<file path="config.mk">
export PLATFORM = asap7
export DESIGN_NAME = store_buffer
export DESIGN_NICKNAME = d
export VERILOG_FILES = /design/src/rtl/store_buffer.sv
export SDC_FILE = /design/constraint.sdc
export NUM_CORES = 1
export LEC_CHECK = 0
export BUFFER_PORTS_ARGS = -buffer_cell BUFx3_ASAP7_75t_R
export CORE_MARGIN = 3
export CORE_UTILIZATION = 66
export CORNER = BC
export DETAILED_ROUTE_END_ITERATION = 12
export GPL_TIMING_DRIVEN = 0
export PLACE_DENSITY_LB_ADDON = 0.25
export SETUP_SLACK_MARGIN = 5.0
export SYNTH_ARGS = -nofsm -noshare
export SYNTH_HDL_FRONTEND = slang
export SYNTH_SLANG_ARGS = --single-unit
</file>
<file path="constraint.sdc">
# times in ps, capacitances in fF
create_clock -name clk -period 810 [get_ports clk]
set_input_delay 162 -clock clk [delete_from_list [all_inputs] [get_ports clk]]
set_output_delay 162 -clock clk [all_outputs]
set_load 2 [all_outputs]
</file>
<file path="src/rtl/store_buffer.sv">
// In-order store buffer between the MEM stage and the single-port data memory.
// Drains stores whenever no load owns the port and forwards the youngest matching data to loads.
module store_buffer #(
    parameter int DSIZE = 16,
    parameter int ASIZE = 16,
    parameter int DEPTH = 4
) (
    input  logic                     clk,
    input  logic                     rst,
    input  logic                     st_valid,
    input  logic [ASIZE-1:0]         st_addr,
    input  logic [DSIZE-1:0]         st_data,
    output logic                     st_ready,
    input  logic                     ld_valid,
    input  logic [ASIZE-1:0]         ld_addr,
    output logic                     ld_hit,
    output logic [DSIZE-1:0]         ld_fwd_data,
    output logic                     mem_wen,
    output logic [ASIZE-1:0]         mem_addr,
    output logic [DSIZE-1:0]         mem_wdata,
    output logic                     empty,
    output logic [$clog2(DEPTH):0]   count
);

    localparam int PW = $clog2(DEPTH);
    localparam int CW = PW + 1;
    localparam logic [CW-1:0] DEPTH_C = CW'(DEPTH);

    logic [DEPTH-1:0] valid_q, valid_d;
    logic [ASIZE-1:0] addr_q [DEPTH];
    logic [ASIZE-1:0] addr_d [DEPTH];
    logic [DSIZE-1:0] data_q [DEPTH];
    logic [DSIZE-1:0] data_d [DEPTH];
    logic [PW-1:0]    head_q, head_d;
    logic [PW-1:0]    tail_q, tail_d;
    logic [CW-1:0]    count_q, count_d;

    logic push;
    logic pop;
    logic [PW-1:0] idx;

    assign st_ready  = (count_q < DEPTH_C);
    assign empty     = (count_q == '0);
    assign count     = count_q;
    assign push      = st_valid && st_ready;
    assign mem_wen   = !empty && !ld_valid;
    assign pop       = mem_wen;
    assign mem_addr  = mem_wen ? addr_q[head_q] : '0;
    assign mem_wdata = mem_wen ? data_q[head_q] : '0;

    // Walk oldest to youngest so the last match seen is the youngest one.
    always_comb begin
        ld_hit      = 1'b0;
        ld_fwd_data = '0;
        idx         = '0;
        for (int unsigned i = 0; i < DEPTH; i++) begin
            idx = head_q + PW'(i);
            if (valid_q[idx] && (addr_q[idx] == ld_addr)) begin
                ld_hit      = 1'b1;
                ld_fwd_data = data_q[idx];
            end
        end
    end

    always_comb begin
        valid_d = valid_q;
        addr_d  = addr_q;
        data_d  = data_q;
        head_d  = head_q;
        tail_d  = tail_q;
        count_d = count_q;
        if (pop) begin
            valid_d[head_q] = 1'b0;
            head_d          = head_q + PW'(1);
        end
        if (push) begin
            valid_d[tail_q] = 1'b1;
            addr_d[tail_q]  = st_addr;
            data_d[tail_q]  = st_data;
            tail_d          = tail_q + PW'(1);
        end
        if (push && !pop) begin
            count_d = count_q + CW'(1);
        end else if (pop && !push) begin
            count_d = count_q - CW'(1);
        end
    end

    always_ff @(posedge clk) begin
        if (rst) begin
            valid_q <= '0;
            head_q  <= '0;
            tail_q  <= '0;
            count_q <= '0;
        end else begin
            valid_q <= valid_d;
            head_q  <= head_d;
            tail_q  <= tail_d;
            count_q <= count_d;
        end
    end

    // Payload is qualified by valid_q, so it needs no reset.
    always_ff @(posedge clk) begin
        addr_q <= addr_d;
        data_q <= data_d;
    end

endmodule

</file>
==> results.py, run 1 <==
metrics = {
    "run_status": {
        "outcome": "finished, final reports clean",
    },
    "floorplan": {
        "die_h_um": 21.9,
        "ioPinCount": 107,
        "die-area_sq_um": 481,
        "rows": 58,
        "initial_core_util_pct": 67.3,
        "die_w_um": 21.9,
        "core_area_sq_um": 249,
    },
    "clocking": {
        "ctsResizeCount": 0,
        "clk_path_buf_depth": 2,
        "cts_setup_buffers": 0,
        "cts_tree": "done",
        "path_clk_slew_ps": 11,
        "clock-sinks": 139,
        "numCtsBuffers": 17,
        "ctsHoldBuffers": 0,
        "insertion_delay_ps": 61,
        "clockRootBuffer": "BUFx4",
        "cts-htree-levels": 4,
    },
    "finish": {
        "nets": 1613,
        "antenna_cells": 0,
        "area_delta_synth_final_pct": 10.4,
        "finalInstanceArea_sq_um": 185,
        "drive_gt1_share_pct": 42.4,
        "fillers": 1289,
    },
    "drt": {
        "firstDrtPassIters": 4,
        "final_antenna_net_count": 0,
        "drc": 0,
        "drtIter0Drc": 287,
        "dr_total_vias": 14100,
        "wl_per_cell_um": 2.84,
        "vias_per_cell": 8.33,
        "wl_um": 4790,
    },
    "place": {
        "dpl_cell_area_sq_um": 179,
        "dp_hpwl_um": 4010,
        "portBuffers": 97,
        "routabilityCongestion": 0.633,
    },
    "logic_synthesis": {
        "synth_top_area_cell": "DFFHQNx1",
        "yosysMostFrequentCell": "AO21x1",
        "synthTopCellsByArea": "DFFHQNx1 (24%), AO21x1 (11%), OA211x2 (7.3%), AND2x2 (7.0%), NAND2x1 (6.1%)",
        "netlist_instances": 1444,
        "yosysWarnings": 1,
        "syn_nets": 1497,
        "synth.distinct_cells": 42,
        "ys.flop_type": "DFFHQNx1",
        "syn_area_sq_um": 167,
        "yosysTopAreaCellShare_pct": 24.2,
        "syn_area_per_cell_sq_um": 0.116,
        "async_reset_ff_share_pct": 0,
        "synth_common_cells": "AO21x1 (204), DFFHQNx1 (139), AND2x2 (133), NAND2x1 (116), INVx1 (114)",
        "yosysSeqAreaShare_pct": 24.2,
        "synth_seq_cells": 139,
    },
    "setup_path": {
        "required_ps": 648,
        "max_stage_delay_ps": 40,
        "crit_arrival_ps": 417,
        "cp-end-kind": "output port",
        "cp_max_fo": 10,
        "start_kind": "input port",
        "crit_cells": 11,
        "path_delay_family": "simple AND/OR/NAND/NOR gates",
        "setup.worst_path.class": "in2out",
        "r2r_cells": 9,
        "crit_slowest_cell": "OA211x2",
        "cp_cell_sequence": "BUFx3 > INVx1 > OA211x2 > NAND2x1 > AND4x1 > AND5x1 > NAND2x1 > BUFx2 > OA221x2 > OAI21x1 > BUFx3",
        "path_buf_inv": 4,
    },
    "power": {
        "ir_drop_v": 0.00423,
        "leakagePower_nw": 127,
        "powerDensity_mw_per_mm2": 12800,
    },
    "job": {
        "cap_violations": 0,
    },
    "timing": {
        "fmax_mhz": 1730,
        "tns_ps": 0,
        "clock-skew-final_ps": 4.23,
        "finalCriticalPeriod_ps": 579,
        "grt_setup_unrepaired": "no",
        "relSlewSlack_pct": 79.4,
        "hold_viol": 0,
        "setup_violations": 0,
        "tightest_slew_ps": 65.9,
        "maxSlewViolCount": 0,
        "post-route-period-util_pct": 71.4,
    },
    "global_routing": {
        "grt_start_max_net_pins": 17,
        "overflow": 0,
        "grt_first_pass_wirelength_um": 7000,
        "grt_usage_pct": 11.5,
        "grt_pass1_vias": 11900,
    },
    "worst_hold_path": {
        "min_path_type": "reg2reg",
        "min_path_cells": 2,
    },
}
[kinds of logic after synthesis]
| logic type | count (synthesis) | synth area share, % |
|---|---|---|
| flops | 139 | 24.2 |
| compound gates | 562 | 37.0 |
| xor+xnor | 39 | 3.74 |
| buf+inv | 242 | 9.42 |
| simple gates | 461 | 25.5 |
| fa+ha+maj | 1 | 0.122 |
[tightest hold or removal path, stage by stage (launching register included)]
cell and delay [ps]:
DFFHQNx1 35, INVx1 10, AO21x1 16
[sequential cells by signal (all words and copies together), names as in the netlist]
name	count
addr_q	64
data_q	64
valid_q	4
count	3
head_q	2
tail_q	2
[cell type report]
class                   count  area, sq um  area share [%]
inverters                 116         5.13            2.78
clock buffers              24         4.88            2.64
flip-flops and latches    139         40.5            21.9
well taps                 116         3.38            1.83
plain buffers             126         10.6            5.76
clock inverters             7        0.598           0.324
repair buffers             97         8.49            4.59
multi-input cells        1063          111            60.1
[final timing paths]
check         startpoint              to  slack, ps
max reg2reg    head_q[1]      valid_q[1]        532
max          ld_addr[11]  ld_fwd_data[9]        231
min reg2reg    data_q[6]       data_q[6]         50
min            data_q[6]       data_q[6]         50
[stage by stage]
step	hold WS, ps	total power (W)	setup slack (ps)	instances	utilization [%]
after detailed placement	48.8	0.00206	232	1657	72.1
final	49.7	0.00236	231	1688	74.3
after global placement	48.1	0.00204	234	1657	72.1
after floorplan	45.1	0.00183	267	1444	-
after CTS	49.6	0.00233	232	1688	74.3
after global routing	50.8	0.00242	225	1688	74.3
[routing by layer]
metal  global-route usage [%]  routed length (um)  up-vias
M7                          0                   0        -
M6                          0                   1        0
M5                       1.53                  84        2
M4                       6.86                1080      108
M3                       19.1                1900     1488
M2                       28.9                1730     7234
M1                          -                   -     5233
[placed cells by master (no fill, tap or decap), types with 2 or more instances in the layout]
cell	n
OAI21x1	66
INVx1	114
XNOR2x2	36
OAI22x1	3
BUFx10	16
AO211x2	4
AND5x1	4
AO32x1	2
AOI21x1	44
AOI22x1	9
BUFx6f	7
OR3x1	16
DFFHQNx1	139
NAND2x1	116
AND2x2	133
AND3x1	32
BUFx2	96
AO21x1	204
BUFx3	117
NAND3x1	18
INVx5	3
AND4x1	8
OA21x2	85
NAND2x2	2
OR2x2	19
INVx3	4
BUFx12f	3
BUFx12	4
NOR3x1	4
OA221x2	16
OR4x1	22
AOI211x1	7
OR5x1	4
NOR2x1	82
XOR2x2	3
AO22x1	8
OA211x2	105
BUFx4f	2
OA22x2	6
[report_power, final]
group	internal [W]	switching, W
sequential	0.000480	0.000127
clock	0.000174	0.000106
combinational	0.000738	0.000734
total	0.00139	0.000968
No activity file was read; power rests on OpenSTA's default activity.
==> run 2, diff against run 1 <==
--- a/config.mk
+++ b/config.mk
@@ -7,7 +7,7 @@
 export LEC_CHECK = 0
 export BUFFER_PORTS_ARGS = -buffer_cell BUFx3_ASAP7_75t_R
 export CORE_MARGIN = 3
-export CORE_UTILIZATION = 66
+export CORE_UTILIZATION = 61
 export CORNER = BC
 export DETAILED_ROUTE_END_ITERATION = 12
 export GPL_TIMING_DRIVEN = 0
==> constraint.sdc (replaced) <==
# times in ps, capacitances in fF
create_clock -name clk -period 580 [get_ports clk]
set_input_delay 116 -clock clk [delete_from_list [all_inputs] [get_ports clk]]
set_output_delay 116 -clock clk [all_outputs]
set_load 2 [all_outputs]
==> results.py, run 2 (same netlist as run 1, synthesis figures left out) <==
metrics = {
    "drt": {
        "top_layer": "M6",
        "wl_m4_um": 1080,
        "dr_wl_m3_um": 1920,
        "drc": 0,
        "dr_total_vias": 14200,
        "wl_um": 4900,
        "final_antenna_net_count": 0,
        "wl_per_cell_um": 2.90,
        "drt-m2-wl_um": 1770,
        "firstDrtPassIters": 4,
        "vias_per_cell": 8.40,
        "drtIter0Drc": 296,
    },
    "global_routing": {
        "overflow": 0,
        "grt_first_pass_wirelength_um": 7080,
        "grt_pass1_vias": 11800,
        "grt_usage_pct": 11.1,
        "grt_start_max_net_pins": 17,
    },
    "place": {
        "place_inst": 1661,
        "routabilityCongestion": 0.650,
        "pre_cts_slack_ps": 93.3,
        "dp_hpwl_um": 4110,
        "portBuffers": 97,
    },
    "clocking": {
        "clockRootBuffer": "BUFx4",
        "cts-htree-levels": 4,
        "clock-sinks": 139,
        "clk_path_buf_depth": 2,
        "insertion_delay_ps": 63,
        "ctsResizeCount": 0,
        "cts_tree": "done",
        "path_clk_slew_ps": 11,
        "numCtsBuffers": 17,
        "ctsHoldBuffers": 0,
        "cts_setup_buffers": 0,
    },
    "timing": {
        "hold_viol": 0,
        "relSlewSlack_pct": 80.2,
        "maxSlewViolCount": 0,
        "grt_setup_unrepaired": "no",
        "setup_violations": 0,
        "clock-skew-final_ps": 4.21,
        "finalWorstSetupSlack_ps": 64.7,
        "finalCriticalPeriod_ps": 515,
        "post-route-period-util_pct": 88.8,
        "tightest_slew_ps": 63.3,
        "tns_ps": 0,
        "fmax_mhz": 1940,
    },
    "setup_path": {
        "start_kind": "register",
        "crit_arrival_ps": 399,
        "cp-end-kind": "output port",
        "required_ps": 464,
        "setup.worst_path.class": "reg2out",
        "max_stage_delay_ps": 45,
        "path_buf_inv": 6,
        "path_delay_family": "buffers and inverters",
        "cp_cell_sequence": "BUFx12f > BUFx6f > BUFx2 > OA211x2 > OR3x1 > AOI22x1 > AND5x1 > AND4x1 > BUFx2 > BUFx2 > OAI21x1 > OAI21x1 > BUFx3",
        "cp_max_fo": 10,
        "crit_top_cell": "BUFx2",
        "crit_slowest_cell": "DFFHQNx1",
    },
    "power": {
        "intPower_w": 0.00198,
        "sw_frac_of_total_pct": 40.5,
        "power_frac_seq_pct": 25.4,
        "ir_drop_v": 0.00760,
        "leakagePower_nw": 128,
        "pwr-share-clk_pct": 12.6,
        "pwr-share-comb_pct": 62.0,
        "powerDensity_mw_per_mm2": 17900,
        "p_sw_w": 0.00135,
    },
    "floorplan": {
        "core_area_sq_um": 268,
        "initial_core_util_pct": 62.5,
        "die_h_um": 22.6,
        "ioPinCount": 107,
        "die-area_sq_um": 509,
        "die_w_um": 22.6,
        "rows": 60,
    },
    "job": {
        "cap_violations": 0,
    },
    "finish": {
        "stdcell_count": 1690,
        "fillers": 1493,
        "antenna_cells": 0,
        "final_cell_mix": "AO21x1 (204), DFFHQNx1 (139), AND2x2 (133), BUFx3 (117), NAND2x1 (116)",
        "top_regs": "addr_q x64, data_q x64, valid_q x4",
        "final_common_cell": "AO21x1",
        "nets": 1613,
        "area_delta_synth_final_pct": 10.6,
        "drive_gt1_share_pct": 42.4,
    },
    "worst_hold_path": {
        "min_path_type": "reg2reg",
    },
    "run_status": {
        "outcome": "finished, final reports clean",
    },
}
==> run 2: through the flow <==
stage	area, sq um	power [W]	hold slack [ps]	utilization (%)
after floorplan	167	0.00256	45.1	-
after global placement	179	0.00285	48.2	67.0
after detailed placement	179	0.00288	48.9	67.0
after CTS	185	0.00329	49.4	69.2
after global routing	185	0.00340	51.4	69.2
final	185	0.00332	48.9	69.2
==> run 2: path summary, 6_finish.rpt <==
kind / start / to / slack (ps) / cells past startpoint
worst max register to register: head_q[1] / valid_q[1] / 297 / 9
worst max-delay path: head_q[0] / ld_fwd_data[12] / 65 / 13
worst min-delay path: data_q[4] / data_q[4] / 49 / 2
worst min register to register: data_q[4] / data_q[4] / 49 / 2
==> run 2: final cells by class <==
cell class,instances,area (sq um),share of cell area [%]
buffer,126,10.6,5.75
clock buffer,27,5.67,3.06
clock inverter,2,0.146,0.0787
inverter,116,5.13,2.77
multi-input combinational,1063,111,60.0
sequential,139,40.5,21.9
tap,120,3.50,1.89
timing repair buffer,97,8.49,4.58
==> run 2: per-layer routing <==
layer | vias to the layer above | GRT usage [%]
M3 | 1450 | 18.0
M6 | 0 | 0.0707
M1 | 5231 | -
M2 | 7369 | 28.1
M5 | 18 | 2.04
M7 | - | 0
M4 | 135 | 6.61
==> run 2: worst register-to-register path, delay by kind of cell, from the launching register on <==
family | cells | stage delay (ps)
AO/OA/AOI/OAI | 2 | 37
buffers and inverters | 7 | 197
flip-flops | 1 | 37
==> run 2: power groups by stage <==
stage,clock network (W),logic [W],registers [W]
floorplan,0,0.00175,0.000814
global placement,0,0.00201,0.000846
detailed placement,0,0.00203,0.000849
CTS,0.000416,0.00203,0.000838
global route,0.000428,0.00212,0.000850
finish,0.000418,0.00206,0.000844
==> run 3, diff against run 2 <==
--- a/config.mk
+++ b/config.mk
@@ -6,6 +6,7 @@
 export NUM_CORES = 1
 export LEC_CHECK = 0
 export BUFFER_PORTS_ARGS = -buffer_cell BUFx3_ASAP7_75t_R
+export CORE_ASPECT_RATIO = 0.8
 export CORE_MARGIN = 3
 export CORE_UTILIZATION = 61
 export CORNER = BC
==> results.py, run 3 (same netlist as run 1, synthesis figures left out) <==
metrics = {
    "clocking": {
        "cts_tree": "done",
        "numCtsBuffers": 17,
        "clock-sinks": 139,
        "ctsResizeCount": 0,
        "clockRootBuffer": "BUFx4",
        "cts_setup_buffers": 0,
        "clk_path_buf_depth": 2,
        "insertion_delay_ps": 66,
        "path_clk_slew_ps": 12,
        "ctsHoldBuffers": 0,
        "cts-htree-levels": 4,
    },
    "timing": {
        "whs_ps": 49.5,
        "fmax_mhz": 1920,
        "tns_ps": 0,
        "tightest_slew_ps": 70.7,
        "setup_violations": 0,
        "grt_setup_unrepaired": "no",
        "hold_viol": 0,
        "finalCriticalPeriod_ps": 522,
        "clock-skew-final_ps": 6.74,
        "maxSlewViolCount": 0,
        "post-route-period-util_pct": 89.9,
        "relSlewSlack_pct": 77.9,
    },
    "finish": {
        "area_delta_synth_final_pct": 10.7,
        "final_cell_mix": "AO21x1 (204), DFFHQNx1 (139), AND2x2 (133), BUFx3 (117), NAND2x1 (116)",
        "nets": 1613,
        "stdcell_count": 1679,
        "top_regs": "addr_q x64, data_q x64, valid_q x4",
        "drive_gt1_share_pct": 42.5,
        "fillers": 1444,
        "final_common_cell": "AO21x1",
        "antenna_cells": 0,
    },
    "drt": {
        "final_antenna_net_count": 0,
        "wl_um": 5020,
        "drtIter0Drc": 356,
        "firstDrtPassIters": 6,
        "vias_per_cell": 8.44,
        "wl_per_cell_um": 2.99,
        "dr_total_vias": 14200,
        "drc": 0,
    },
    "setup_path": {
        "crit_slowest_cell": "DFFHQNx1",
        "crit_top_cell": "BUFx2",
        "ff2ff_setup_slack_ps": 305,
        "max_stage_delay_ps": 45,
        "r2r_end": "valid_q[1]",
        "cp_max_fo": 10,
        "path_buf_inv": 6,
        "path_delay_family": "buffers and inverters",
        "rr_startpoint": "head_q[1]",
        "setup.worst_path.class": "reg2out",
        "crit_arrival_ps": 406,
        "required_ps": 464,
        "cp_cell_sequence": "BUFx12f > BUFx6f > BUFx2 > OA211x2 > OR3x1 > AOI22x1 > AND5x1 > AND4x1 > BUFx2 > BUFx2 > OAI21x1 > OAI21x1 > BUFx3",
        "r2r_cells": 9,
        "cp-end-kind": "output port",
        "start_kind": "register",
    },
    "floorplan": {
        "die_w_um": 24.5,
        "core_area_sq_um": 264,
        "initial_core_util_pct": 63.3,
        "die_h_um": 20.8,
        "ioPinCount": 107,
        "die-area_sq_um": 510,
        "rows": 53,
    },
    "job": {
        "cap_violations": 0,
    },
    "worst_hold_path": {
        "hold_path_startpoint": "data_q[1]",
        "hold_end": "data_q[1]",
        "min_path_cells": 2,
        "min_path_type": "reg2reg",
    },
    "global_routing": {
        "grt_usage_pct": 11.3,
        "overflow": 0,
        "grt_first_pass_wirelength_um": 7200,
        "grt_pass1_vias": 12000,
        "grt_start_max_net_pins": 17,
    },
    "power": {
        "leakagePower_nw": 128,
        "ir_drop_v": 0.00447,
        "powerDensity_mw_per_mm2": 18200,
    },
    "place": {
        "dp_hpwl_um": 4190,
        "place_inst": 1647,
        "portBuffers": 97,
        "routabilityCongestion": 0.674,
    },
    "run_status": {
        "outcome": "finished, final reports clean",
    },
}
[run 3: changes by cell type in the layout (fill, tap and decap cells not counted), sizes merged]
cell | before | now
INV | 118 | 120
BUF | 250 | 251
[run 3: how the worst max path moves through the flow]
stage	start	end	slack (ps)	depth (start not counted)
after floorplan	ld_addr[1]	ld_fwd_data[14]	129	12
after global routing	head_q[0]	ld_fwd_data[10]	50	13
after CTS	head_q[0]	ld_fwd_data[10]	67	13
final	head_q[0]	ld_fwd_data[12]	58	13
after global placement	ld_addr[11]	ld_fwd_data[10]	97	11
after detailed placement	ld_addr[11]	ld_fwd_data[8]	95	11
[run 3: where the power goes]
group	internal [W]	leakage, nW	switching, W
clock	0.000299	6.08	0.000153
combinational	0.00103	100	0.00104
sequential	0.000670	21.8	0.000178
total	0.00200	128	0.00138
[run 3: per-layer routing]
metal	track usage, %	vias to the layer above	routed length [um]
M7	0	-	0
M6	0.303	0	27
M5	2.34	24	140
M4	8.14	135	1240
M3	16.9	1572	1820
M2	28.3	7205	1790
M1	-	5234	-
[run 3: final cells by class]
cell class              instances  area [sq um]  share of cell area (%)
flip-flops and latches        139          40.5                    21.9
clock inverters                 4         0.335                   0.181
inverters                     116          5.13                    2.77
plain buffers                 126          10.6                    5.74
well taps                     106          3.09                    1.67
multi-input cells            1063           111                    59.9
repair buffers                 97          8.49                    4.58
clock buffers                  28          6.08                    3.28
[run 3: worst register-to-register path, delay by kind of cell (launching register included)]
family / cells / stage delay, ps
flip-flops: 1 / 38
AO/OA/AOI/OAI: 2 / 36
buffers and inverters: 7 / 194
[run 3: stage by stage]
stage | instance area (sq um) | setup WS, ps | power, W | util, %
6_report | 185 | 58.4 | 0.00338 | 70.2
5_1_grt | 185 | 50.5 | 0.00345 | 70.2
4_1_cts | 185 | 67.5 | 0.00334 | 70.2
3_5_place_dp | 179 | 95.0 | 0.00289 | 67.7
3_3_place_gp | 179 | 96.5 | 0.00287 | 67.7
2_1_floorplan | 167 | 129 | 0.00256 | -
